[src/rtl/seq_entry_fsm.sv]
// seq_entry_fsm: debounced pushbutton digit entry and reference-code compare.
// Define SEQ_LOCKOUT_EN to add a lockout after three consecutive failures.
module seq_entry_fsm #(
    parameter int DEBOUNCE_CYCLES = 1000000,
    parameter int TIMEOUT_CYCLES  = 250000000,
    parameter int SEQ_LEN         = 4,
    parameter int LOCKOUT_CYCLES  = 500000000
) (
    input  logic                 CLOCK_50,
    input  logic                 RESET,
    input  logic                 key_n,
    input  logic [3:0]           sw_digit,
    input  logic [4*SEQ_LEN-1:0] code,
    output logic [4*SEQ_LEN-1:0] digits,
    output logic [2:0]           count,
    output logic                 busy,
    output logic                 match,
    output logic                 fail,
    output logic                 locked
);

    localparam int DW  = 4 * SEQ_LEN;
    localparam int DBW = $clog2(DEBOUNCE_CYCLES + 1);
    localparam int TOW = $clog2(TIMEOUT_CYCLES + 1);

    localparam logic [DBW-1:0] DB_LAST = DBW'(DEBOUNCE_CYCLES - 1);
    localparam logic [TOW-1:0] TO_LAST = TOW'(TIMEOUT_CYCLES - 1);
    localparam logic [2:0]     LEN     = 3'(SEQ_LEN);

    typedef enum logic [2:0] {
        S_IDLE,
        S_ENTER,
        S_CHECK,
        S_RESULT,
        S_LOCKED
    } state_e;

    logic           key_s1_q;
    logic           key_s2_q;
    logic           key_db_q;
    logic           press_q;
    logic [DBW-1:0] db_cnt_q;
    logic           db_flip;

    // Debounced level only moves after DEBOUNCE_CYCLES stable differing samples.
    assign db_flip = (key_s2_q != key_db_q) && (db_cnt_q == DB_LAST);

    always_ff @(posedge CLOCK_50 or posedge RESET) begin
        if (RESET) begin
            key_s1_q <= 1'b1;
            key_s2_q <= 1'b1;
            key_db_q <= 1'b1;
            press_q  <= 1'b0;
            db_cnt_q <= '0;
        end else begin
            key_s1_q <= key_n;
            key_s2_q <= key_s1_q;
            press_q  <= db_flip && key_db_q;
            if (key_s2_q == key_db_q) begin
                db_cnt_q <= '0;
            end else if (db_flip) begin
                db_cnt_q <= '0;
                key_db_q <= key_s2_q;
            end else begin
                db_cnt_q <= db_cnt_q + DBW'(1);
            end
        end
    end

    state_e         state_q, state_d;
    logic [DW-1:0]  digits_q, digits_d;
    logic [2:0]     count_q, count_d;
    logic           match_q, match_d;
    logic           fail_q, fail_d;
    logic [TOW-1:0] to_cnt_q, to_cnt_d;
    logic [DW+3:0]  shifted;

    assign shifted = {digits_q, sw_digit};

`ifdef SEQ_LOCKOUT_EN
    localparam int LKW = $clog2(LOCKOUT_CYCLES + 1);
    localparam logic [LKW-1:0] LK_LAST = LKW'(LOCKOUT_CYCLES - 1);

    logic [1:0]     fcnt_q, fcnt_d;
    logic [LKW-1:0] lk_cnt_q, lk_cnt_d;

    always_ff @(posedge CLOCK_50 or posedge RESET) begin
        if (RESET) begin
            fcnt_q   <= '0;
            lk_cnt_q <= '0;
        end else begin
            fcnt_q   <= fcnt_d;
            lk_cnt_q <= lk_cnt_d;
        end
    end
`endif

    always_ff @(posedge CLOCK_50 or posedge RESET) begin
        if (RESET) begin
            state_q  <= S_IDLE;
            digits_q <= '0;
            count_q  <= '0;
            match_q  <= 1'b0;
            fail_q   <= 1'b0;
            to_cnt_q <= '0;
        end else begin
            state_q  <= state_d;
            digits_q <= digits_d;
            count_q  <= count_d;
            match_q  <= match_d;
            fail_q   <= fail_d;
            to_cnt_q <= to_cnt_d;
        end
    end

    always_comb begin
        state_d  = state_q;
        digits_d = digits_q;
        count_d  = count_q;
        match_d  = match_q;
        fail_d   = fail_q;
        to_cnt_d = to_cnt_q;
`ifdef SEQ_LOCKOUT_EN
        fcnt_d   = fcnt_q;
        lk_cnt_d = lk_cnt_q;
`endif
        unique case (state_q)
            S_IDLE: begin
                if (press_q) begin
                    digits_d = shifted[DW-1:0];
                    count_d  = 3'd1;
                    to_cnt_d = '0;
                    state_d  = (SEQ_LEN == 1) ? S_CHECK : S_ENTER;
                end
            end
            S_ENTER: begin
                if (press_q) begin
                    digits_d = shifted[DW-1:0];
                    count_d  = count_q + 3'd1;
                    to_cnt_d = '0;
                    if (count_q + 3'd1 == LEN) begin
                        state_d = S_CHECK;
                    end
                end else if (to_cnt_q == TO_LAST) begin
                    fail_d  = 1'b1;
                    state_d = S_RESULT;
                end else begin
                    to_cnt_d = to_cnt_q + TOW'(1);
                end
            end
            S_CHECK: begin
                match_d = (digits_q == code);
                fail_d  = (digits_q != code);
                state_d = S_RESULT;
            end
            S_RESULT: begin
                // The clearing press is consumed; its digit is not captured.
                if (press_q) begin
                    digits_d = '0;
                    count_d  = '0;
                    match_d  = 1'b0;
                    fail_d   = 1'b0;
                    state_d  = S_IDLE;
                end
            end
`ifdef SEQ_LOCKOUT_EN
            S_LOCKED: begin
                if (lk_cnt_q == LK_LAST) begin
                    digits_d = '0;
                    count_d  = '0;
                    fail_d   = 1'b0;
                    state_d  = S_IDLE;
                end else begin
                    lk_cnt_d = lk_cnt_q + LKW'(1);
                end
            end
`endif
            default: begin
                state_d = S_IDLE;
            end
        endcase
`ifdef SEQ_LOCKOUT_EN
        if (state_q == S_CHECK && !fail_d) begin
            fcnt_d = '0;
        end
        // A rising fail flag marks a fresh failed result (mismatch or timeout).
        if (fail_d && !fail_q) begin
            if (fcnt_q == 2'd2) begin
                state_d  = S_LOCKED;
                digits_d = '0;
                count_d  = '0;
                match_d  = 1'b0;
                fcnt_d   = '0;
                lk_cnt_d = '0;
            end else begin
                fcnt_d = fcnt_q + 2'd1;
            end
        end
`endif
    end

    assign digits = digits_q;
    assign count  = count_q;
    assign match  = match_q;
    assign fail   = fail_q;
    assign busy   = (state_q == S_ENTER) || (state_q == S_CHECK);
`ifdef SEQ_LOCKOUT_EN
    assign locked = (state_q == S_LOCKED);
`else
    assign locked = 1'b0;
`endif

endmodule
[config.mk]
export PLATFORM = ihp-sg13g2
export DESIGN_NAME = seq_entry_fsm
export DESIGN_NICKNAME = d
export VERILOG_FILES = /design/src/rtl/seq_entry_fsm.sv
export SDC_FILE = /design/constraint.sdc
export NUM_CORES = 1
export LEC_CHECK = 0
export BUFFER_PORTS_ARGS = -buffer_cell sg13g2_buf_2
export CAP_MARGIN = 40
export CORE_MARGIN = 24
export CORE_UTILIZATION = 40
export CTS_BUF_LIST = sg13g2_buf_16
export DETAILED_ROUTE_END_ITERATION = 10
export GPL_ROUTABILITY_DRIVEN = 0
export SETUP_SLACK_MARGIN = 0.3
export SYNTH_ARGS = -nofsm -noshare
export SYNTH_HDL_FRONTEND = slang
export SYNTH_SLANG_ARGS = --single-unit
[constraint.sdc]
create_clock -name CLOCK_50 -period 2.19 [get_ports CLOCK_50]
set_clock_uncertainty 0.05 [all_clocks]
set_input_delay 0.1095 -clock CLOCK_50 [delete_from_list [all_inputs] [get_ports CLOCK_50]]
set_output_delay 0.1095 -clock CLOCK_50 [all_outputs]
set_load 0.01 [all_outputs]
==> results.json, run 1 <==
{
  "max_freq_mhz": 581,
  "grt_pass1_wl_um": 22100,
  "min_path_type": "primary input to register",
  "synthDominantCellAreaShare_pct": 47.6,
  "area_growth_pct": 13.9,
  "slowest_delay_ns": 0.26,
  "drv_slew": 0,
  "drt_pass1_iterations": 5,
  "critPathBufInv": 2,
  "cts_root_buffer": "buf_16",
  "criticalPathCategory": "register to register",
  "status": "complete, but fails checks",
  "synth_area_leaders": "dfrbpq_1 48%, xor2_1 5.1%, nor2_1 4.2%",
  "cts_resized": 0,
  "layout_common_cells": "75 x dfrbpq_1, 45 x nor2_1, 45 x buf_2",
  "yosys_warnings": 1,
  "synth_area_um2": 7720,
  "drcViolationCount": 0,
  "synthFlopType": "dfrbpq_1",
  "via_count": 3477,
  "tns_ns": 0,
  "io_buffers": 44,
  "synthesis.nets": 475,
  "synth_cell_types": 37,
  "period_share_pct": 78.6,
  "grt.total_usage_pct": 5.51,
  "netlist_instances": 452,
  "ys_seq_area_share_pct": 47.6,
  "antenna_found_initial": 0,
  "diodes": 0,
  "critPathSlowestCell": "nand4_1",
  "grt_pass1_vias": 3539,
  "coreArea_um2": 18900,
  "path_delay_family": "simple AND/OR/NAND/NOR gates",
  "postRouteAntennaNets": 0,
  "hold_violations": 0,
  "place_ws_ns": 0.503,
  "ctsHoldBuffers": 1,
  "rrSetupSlack_ns": 0.47,
  "cp-end-kind": "register",
  "io-pin-count": 46,
  "viasPerCell": 6.59,
  "crit_fanout": 8,
  "yosys_register_bits": 75,
  "drv_fanout": 1,
  "cts_tree": "built",
  "path_clk_slew_ns": 0.02,
  "dieArea_um2": 34900,
  "nNetsFinal": 548,
  "worst_slew_pin_slew_ns": 0.407,
  "powerDensity_nw_per_um2": 399,
  "setup_viol": 0,
  "wirelength_um": 13800,
  "cap_violations": 0,
  "drt_iter0_drc": 217,
  "arrival_ns": 1.76,
  "nWellTaps": 0,
  "cp.required_ns": 2.23,
  "cts_buffers": 17,
  "fin_crit_ns": 1.72,
  "synth.avg_cell_area_um2": 17.1,
  "rows": 36,
  "synth_top_cell_by_area": "dfrbpq_1",
  "cp-start-kind": "register",
  "rsz0062_at_grt": "no",
  "clock_latency_ns": 0.21,
  "path_cells": "nand4_1, or2_2, nor4_2, buf_2, buf_1, nor4_1, or3_1",
  "place_hpwl_um": 10500,
  "clockBufferDepth": 2,
  "violations": "fanout limit",
  "die_w_um": 187,
  "final_common_cell": "dfrbpq_1",
  "cts_sinks": 75,
  "drive_above_1_share_pct": 15.2,
  "grt_max_degree": 17,
  "grt_overflow_total": 0,
  "start_util_pct": 40.9,
  "peakVddDrop_v": 0.00688,
  "slew_headroom_pct": 83.8,
  "power_leakage_nw": 684,
  "post-cts-setup-buffers": 0,
  "die_y_um": 187,
  "wl_per_cell_um": 26.2,
  "finalWorstSetupSlack_ns": 0.469,
  "htreeDepth": 4
}
[metrics by stage]
step | hold slack [ns] | total power [mW] | instance area, um2 | utilization [%] | std cells
final | 0.0438 | 3.50 | 8790 | 46.6 | 528
after global placement | 0.135 | 1.93 | 7980 | 42.3 | 505
after CTS | 0.0257 | 3.52 | 8790 | 46.6 | 528
after global routing | 0.0420 | 3.59 | 8790 | 46.6 | 528
after detailed placement | 0.140 | 1.93 | 7980 | 42.3 | 505
after floorplan | 0.110 | 1.91 | 7720 | - | 452
[sequential cells by signal, indices dropped and copies added (netlist names), 2 cells and up]
signal / count
digits: 16
state_q: 2
to_cnt_q: 28
count: 3
db_cnt_q: 20
[final timing paths]
path | depth (start not counted) | from | to
worst max-delay path | 7 | to_cnt_q[3]$_DFFE_PP0P_ | to_cnt_q[17]$_DFFE_PP0P_
worst min-delay path | 3 | sw_digit[0] | digits[0]$_DFFE_PP0P_
worst max register to register | 7 | to_cnt_q[3]$_DFFE_PP0P_ | to_cnt_q[17]$_DFFE_PP0P_
worst min register to register | 0 | key_s1_q$_DFF_PP1_ | key_s2_q$_DFF_PP1_
max in group asynchronous | 5 | RESET | db_cnt_q[10]$_DFF_PP0_
min in group asynchronous | 2 | RESET | digits[7]$_DFFE_PP0P_
[layer usage]
layer	vias up	part of all wire (%)	global-route usage (%)	wire [um]
Metal1	1798	-	-	-
Metal2	1601	53	13.7	7370
Metal3	74	45	8.91	6170
Metal4	4	1.9	0	269
Metal5	-	0.087	0	12
[cell type report]
cell class	instances	area, um2
tie	1	7.26
multi-input combinational	305	3380
clock buffer	17	771
fill	1080	10100
timing repair buffer	88	729
clock inverter	5	27.2
sequential	75	3670
inverter	37	201
[worst register-to-register path: stages (launching register included)]
cell,delay (ns)
dfrbpq_1,0.21
nand4_1,0.26
or2_2,0.23
nor4_2,0.26
buf_2,0.20
buf_1,0.17
nor4_1,0.08
or3_1,0.15
[synthesized netlist by cell type, types with 2 or more instances]
library cell and n:
dfrbpq_1 75, nor2_1 45, inv_1 37, xor2_1 27, nand4_1 25, nand3_1 24, nor4_1 23, nand2_1 22
a22oi_1 20, nor2b_1 16, mux2_1 14, buf_1 13, or3_1 12, a221oi_1 11, and4_2 11, xnor2_1 10
buf_2 9, o21ai_1 8, nor3_1 6, buf_4 5, buf_8 5, or4_1 5, and2_1 4, nand2b_1 4
or2_1 4, a21o_1 2, and3_1 2, buf_16 2, nor3_2 2, nor4_2 2
[power by group]
group          switching (mW)  internal (mW)
clock network           0.462           1.12
logic                  0.0311         0.0228
registers             0.00409           1.86
total                   0.497           3.01
[logic make-up after synthesis]
logic type,Yosys count,synth area share [%]
AND/OR/NAND/NOR,211,27.1
flip-flops,75,47.6
buffers and inverters,71,8.53
AO/OA/AOI/OAI,43,6.45
XOR/XNOR,37,6.96
multiplexers,14,3.29
other,1,0.0940
No activity file was read; power rests on OpenSTA's default activity.
==> run 2: changes to the inputs <==
==> constraint.sdc (replaced) <==
create_clock -name CLOCK_50 -period 1.4 [get_ports CLOCK_50]
set_clock_uncertainty 0.05 [all_clocks]
set_input_delay 0.07 -clock CLOCK_50 [delete_from_list [all_inputs] [get_ports CLOCK_50]]
set_output_delay 0.07 -clock CLOCK_50 [all_outputs]
set_load 0.01 [all_outputs]
==> run 2 against run 1 <==
  * The run ends with fanout limit, setup timing unresolved
  * Worst hold slack better by 0.032 ns
  * Highest routed layer unchanged
  * Critical endpoint is now to_cnt_q[25]$_DFFE_PP0P_
  * Sequential share of layout area shrank 4.6 points
  * Core utilization is 6.3 points higher
  * Design area increased by 14%
==> results.json, run 2 (same netlist as run 1, synthesis figures left out) <==
{
  "status": "complete, but fails checks",
  "violations": "fanout limit, setup timing",
  "final_common_cell": "buf_1",
  "combPwrFrac_pct": 1.9,
  "cp-start-kind": "register",
  "seq_power_share_pct": 52.9,
  "io-pin-count": 46,
  "dp_cells": 544,
  "place_ws_ns": 0.0227,
  "start_util_pct": 40.9,
  "final_area_um2": 9980,
  "viasPerCell": 6.25,
  "cp-end-kind": "register",
  "top_usage_layer": "Metal2",
  "hold_violations": 0,
  "drcViolationCount": 0,
  "period_share_pct": 101,
  "slew_headroom_pct": 90.3,
  "htreeDepth": 4,
  "rows": 36,
  "rsz0062_at_grt": "yes",
  "r2r_start": "to_cnt_q[26]$_DFFE_PP0P_",
  "largest_reg_flops": 28,
  "drv_slew": 0,
  "fin_util_pct": 52.9,
  "p_sw_mw": 0.797,
  "peakVddDrop_v": 0.0136,
  "metal3_usage_pct": 9.97,
  "crit_fanout": 7,
  "antenna_found_initial": 0,
  "power_leakage_nw": 626,
  "coreArea_um2": 18900,
  "p_int_mw": 4.72,
  "metal2_usage_pct": 15.5,
  "cts_sinks": 75,
  "reg2reg_depth": 8,
  "cap_violations": 0,
  "largest_register": "to_cnt_q",
  "cts_tree": "built",
  "layout_common_cells": "85 x buf_1, 73 x buf_2, 53 x dfrbpq_1",
  "grt_max_degree": 17,
  "drv_fanout": 1,
  "cts_root_buffer": "buf_16",
  "path_clk_slew_ns": 0.02,
  "power_mw": 5.52,
  "setup_viol": 1,
  "drt_iter0_drc": 235,
  "die_w_um": 187,
  "p_clk_share_pct": 45.2,
  "use_metal4_pct": 0,
  "fin_crit_ns": 1.42,
  "via_count": 3876,
  "tns_ns": -0.0161,
  "nNetsFinal": 640,
  "grt_overflow_total": 0,
  "criticalPathCategory": "register to register",
  "grt_pass1_wl_um": 24900,
  "startpoint": "to_cnt_q[26]$_DFFE_PP0P_",
  "min_path_type": "primary input to async pin",
  "fin_cells": 620,
  "max_freq_mhz": 706,
  "grt_pass1_vias": 3941,
  "crit_path_end": "to_cnt_q[25]$_DFFE_PP0P_",
  "finalWorstSetupSlack_ns": -0.0161,
  "worst_slew_pin_slew_ns": 0.243,
  "post_dp_cell_area_um2": 8370,
  "regToRegEndpoint": "to_cnt_q[25]$_DFFE_PP0P_",
  "cts_buffers": 17,
  "grt.total_usage_pct": 6.23,
  "cp.required_ns": 1.44,
  "drt_pass1_iterations": 4,
  "clockBufferDepth": 2,
  "powerDensity_nw_per_um2": 553,
  "place_hpwl_um": 11000,
  "io_buffers": 44,
  "wirelength_um": 16000,
  "clock_latency_ns": 0.21,
  "nWellTaps": 0,
  "dieArea_um2": 34900,
  "die_y_um": 187,
  "diodes": 0,
  "swShare_pct": 14.4,
  "postRouteAntennaNets": 0,
  "drive_above_1_share_pct": 27.4,
  "area_growth_pct": 29.3,
  "hold_ws_ns": 0.0755,
  "arrival_ns": 1.45,
  "rrSetupSlack_ns": -0.02,
  "wl_per_cell_um": 25.8
}
run 2: worst max-delay path, stage by stage (launching register included):
cell and delay [ns]:
dfrbpq_1 0.21, and2_1 0.11, nand4_1 0.18, or4_1 0.27
buf_2 0.11, buf_8 0.08, buf_4 0.07, and4_2 0.08
or3_1 0.13
run 2: cell type report:
| class | instances | area (um2) |
|---|---|---|
| fillers | 1032 | 8900 |
| flip-flops and latches | 75 | 3710 |
| multi-input cells | 305 | 3530 |
| repair buffers | 180 | 1730 |
| clock buffers | 17 | 771 |
| inverters | 37 | 203 |
| clock inverters | 5 | 27.2 |
| tie cells | 1 | 7.26 |
run 2: worst min path at each step:
stage          slack, ns               endpoint  cells after the start  start
6_report            0.08  digits[7]$_DFFE_PP0P_                      2  RESET
5_1_grt             0.07  digits[7]$_DFFE_PP0P_                      2  RESET
4_1_cts             0.06  digits[7]$_DFFE_PP0P_                      2  RESET
3_3_place_gp        0.13     key_s1_q$_DFF_PP1_                      2  key_n
2_1_floorplan       0.07     key_s1_q$_DFF_PP1_                      1  key_n
3_5_place_dp        0.13     key_s1_q$_DFF_PP1_                      2  key_n
run 2: per-layer routing:
metal,share of wire (%),wire length [um]
Metal2,53,8480
Metal3,43,6930
Metal4,3.4,550
Metal5,0.18,29
run 2: power by group through the flow:
stage	logic (mW)	registers, mW	clock network (mW)
floorplan	0.0461	2.93	0
global placement	0.0838	2.94	0
detailed placement	0.0859	2.94	0
CTS	0.103	2.91	2.52
global route	0.117	2.91	2.61
finish	0.106	2.92	2.49
run 2: what timing repair did:
action                                  in CTS  in global routing
hold buffers                                 5                  0
setup buffers                               34                 15
endpoints found under the setup margin      60                 59
endpoints found under the hold margin        5                  0
resized for setup                           48                 32
pin swaps                                   35                 36
==> run 3: changes to the inputs <==
--- a/config.mk
+++ b/config.mk
@@ -12,6 +12,7 @@
 export CTS_BUF_LIST = sg13g2_buf_16
 export DETAILED_ROUTE_END_ITERATION = 10
 export GPL_ROUTABILITY_DRIVEN = 0
+export PLACE_DENSITY = 0.73
 export SETUP_SLACK_MARGIN = 0.3
 export SYNTH_ARGS = -nofsm -noshare
 export SYNTH_HDL_FRONTEND = slang
==> run 3 against run 2 <==
  * The run still ends with fanout limit, setup timing unresolved
  * Flip-flop and latch count is the same
  * Register-to-register slack worse by 0.02 ns
  * Design area up 1.8%
  * Total power about the same
  * Highest routed layer unchanged
  * Sequential power about the same
  * Die area did not move
  * Setup slack worse by 0.016 ns
==> results.json, run 3 (same netlist as run 1, synthesis figures left out) <==
{
  "status": "complete, but fails checks",
  "violations": "fanout limit, setup timing",
  "metal2_usage_pct": 16.5,
  "cp.required_ns": 1.45,
  "p_int_mw": 4.72,
  "seq_power_share_pct": 52.9,
  "drt_pass1_iterations": 5,
  "criticalPathCategory": "register to register",
  "drcViolationCount": 0,
  "nNetsFinal": 655,
  "coreArea_um2": 18900,
  "io_buffers": 44,
  "peakVddDrop_v": 0.0111,
  "via_count": 3987,
  "wl_per_cell_um": 25.9,
  "fin_util_pct": 53.8,
  "power_leakage_nw": 624,
  "dieArea_um2": 34900,
  "use_metal4_pct": 0.117,
  "cts_buffers": 17,
  "final_area_um2": 10200,
  "place_hpwl_um": 11100,
  "drv_fanout": 1,
  "largest_register": "to_cnt_q",
  "wirelength_um": 16500,
  "max_freq_mhz": 699,
  "clockBufferDepth": 2,
  "cts_root_buffer": "buf_16",
  "arrival_ns": 1.49,
  "die_y_um": 187,
  "diodes": 0,
  "critPathBufInv": 4,
  "top_usage_layer": "Metal2",
  "nWellTaps": 0,
  "grt_pass1_wl_um": 25600,
  "finalWorstSetupSlack_ns": -0.0316,
  "grt_pass1_vias": 3986,
  "min_path_type": "primary input to async pin",
  "hold_violations": 0,
  "p_clk_share_pct": 45.1,
  "grt.total_usage_pct": 6.35,
  "drv_slew": 0,
  "grt_overflow_total": 0,
  "path_cells": "nand4_1, buf_1, buf_2, nor3_2, buf_8, buf_8, nand3_1, nor3_2, mux2_1",
  "cp-end-kind": "register",
  "drive_above_1_share_pct": 29.0,
  "htreeDepth": 4,
  "swShare_pct": 14.4,
  "antenna_found_initial": 0,
  "powerDensity_nw_per_um2": 543,
  "slew_headroom_pct": 89.4,
  "final_common_cell": "buf_1",
  "layout_common_cells": "96 x buf_1, 74 x buf_2, 53 x dfrbpq_1",
  "cp-start-kind": "register",
  "power_mw": 5.52,
  "path_delay_family": "simple AND/OR/NAND/NOR gates",
  "place_ws_ns": -0.0286,
  "post_dp_cell_area_um2": 8340,
  "r2r_start": "to_cnt_q[6]$_DFFE_PP0P_",
  "startpoint": "to_cnt_q[6]$_DFFE_PP0P_",
  "cts_tree": "built",
  "metal3_usage_pct": 9.59,
  "cts_sinks": 75,
  "die_w_um": 187,
  "largest_reg_flops": 28,
  "viasPerCell": 6.28,
  "area_growth_pct": 31.6,
  "cap_violations": 0,
  "worst_slew_pin_slew_ns": 0.266,
  "critPathSlowestCell": "dfrbpq_1",
  "clock_latency_ns": 0.22,
  "fin_crit_ns": 1.43,
  "rsz0062_at_grt": "yes",
  "io-pin-count": 46,
  "crit_fanout": 4,
  "setup_viol": 2,
  "slowest_delay_ns": 0.18,
  "rows": 36,
  "grt_max_degree": 17,
  "drt_iter0_drc": 304,
  "period_share_pct": 102,
  "combPwrFrac_pct": 2.0,
  "p_sw_mw": 0.791,
  "start_util_pct": 40.9,
  "postRouteAntennaNets": 0,
  "path_clk_slew_ns": 0.03
}
==> run 3: cell types whose count changed in the layout (fill, tap and decap cells not counted), moves of 4 or more <==
cell,before,now
buf_4,4,11
nor4_1,14,8
buf_8,13,9
buf_1,85,96
nor4_2,11,17
nor2_1,39,44
nor2_2,7,2
==> run 3: worst paths after layout <==
check                                            to  slack (ns)  depth (start not counted)
max                        to_cnt_q[27]$_DFFE_PP0P_       -0.03                          9
min                           digits[1]$_DFFE_PP0P_        0.05                          2
max reg2reg                to_cnt_q[27]$_DFFE_PP0P_       -0.03                          9
min reg2reg                      key_s2_q$_DFF_PP1_        0.14                          0
max in group asynchronous  to_cnt_q[12]$_DFFE_PP0P_        0.78                          4
min in group CLOCK_50            key_s2_q$_DFF_PP1_        0.14                          0
==> run 3: final cells by class <==
class / instances / area, um2
Clock buffer: 17 / 771
Fill cell: 981 / 8720
Sequential cell: 75 / 3710
Clock inverter: 5 / 27.2
Multi-Input combinational cell: 305 / 3610
Inverter: 37 / 207
Tie cell: 1 / 7.26
Timing Repair Buffer: 195 / 1820
==> run 3: timing repair <==
action / 4_1_cts / 5_1_grt
endpoints found under the setup margin: 60 / 62
hold buffers: 5 / 0
endpoints found under the hold margin: 5 / 0
resized for setup: 49 / 40
pin swaps: 41 / 45
setup buffers: 43 / 25
==> run 3: worst reg2reg max path, delay by kind of cell (launching register included) <==
kind / cells / stage delay (ns)
simple gates: 4 / 0.53
buf+inv: 4 / 0.38
flops: 1 / 0.18
mux: 1 / 0.18
==> run 3: per-layer routing <==
metal / routed length, um / part of all wire, %
Metal2: 8870 / 54
Metal3: 6860 / 42
Metal4: 740 / 4.5
Metal5: 1 / 0.0061
==> run 3: per-stage QoR <==
step	hold slack (ns)	setup TNS (ns)	instances
final	0.0520	-0.0411	635
after global placement	0.128	0	540
after global routing	0.0354	-0.872	635
after CTS	0.0464	0	610
after floorplan	0.0708	0	452
after detailed placement	0.132	-0.0397	540
==> run 3: power by group through the flow <==
stage | sequential, mW | combinational [mW] | clock, mW
after floorplan | 2.93 | 0.0461 | 0
after global placement | 2.94 | 0.0844 | 0
after detailed placement | 2.94 | 0.0866 | 0
after CTS | 2.91 | 0.107 | 2.51
after global routing | 2.91 | 0.124 | 2.60
final | 2.92 | 0.112 | 2.49
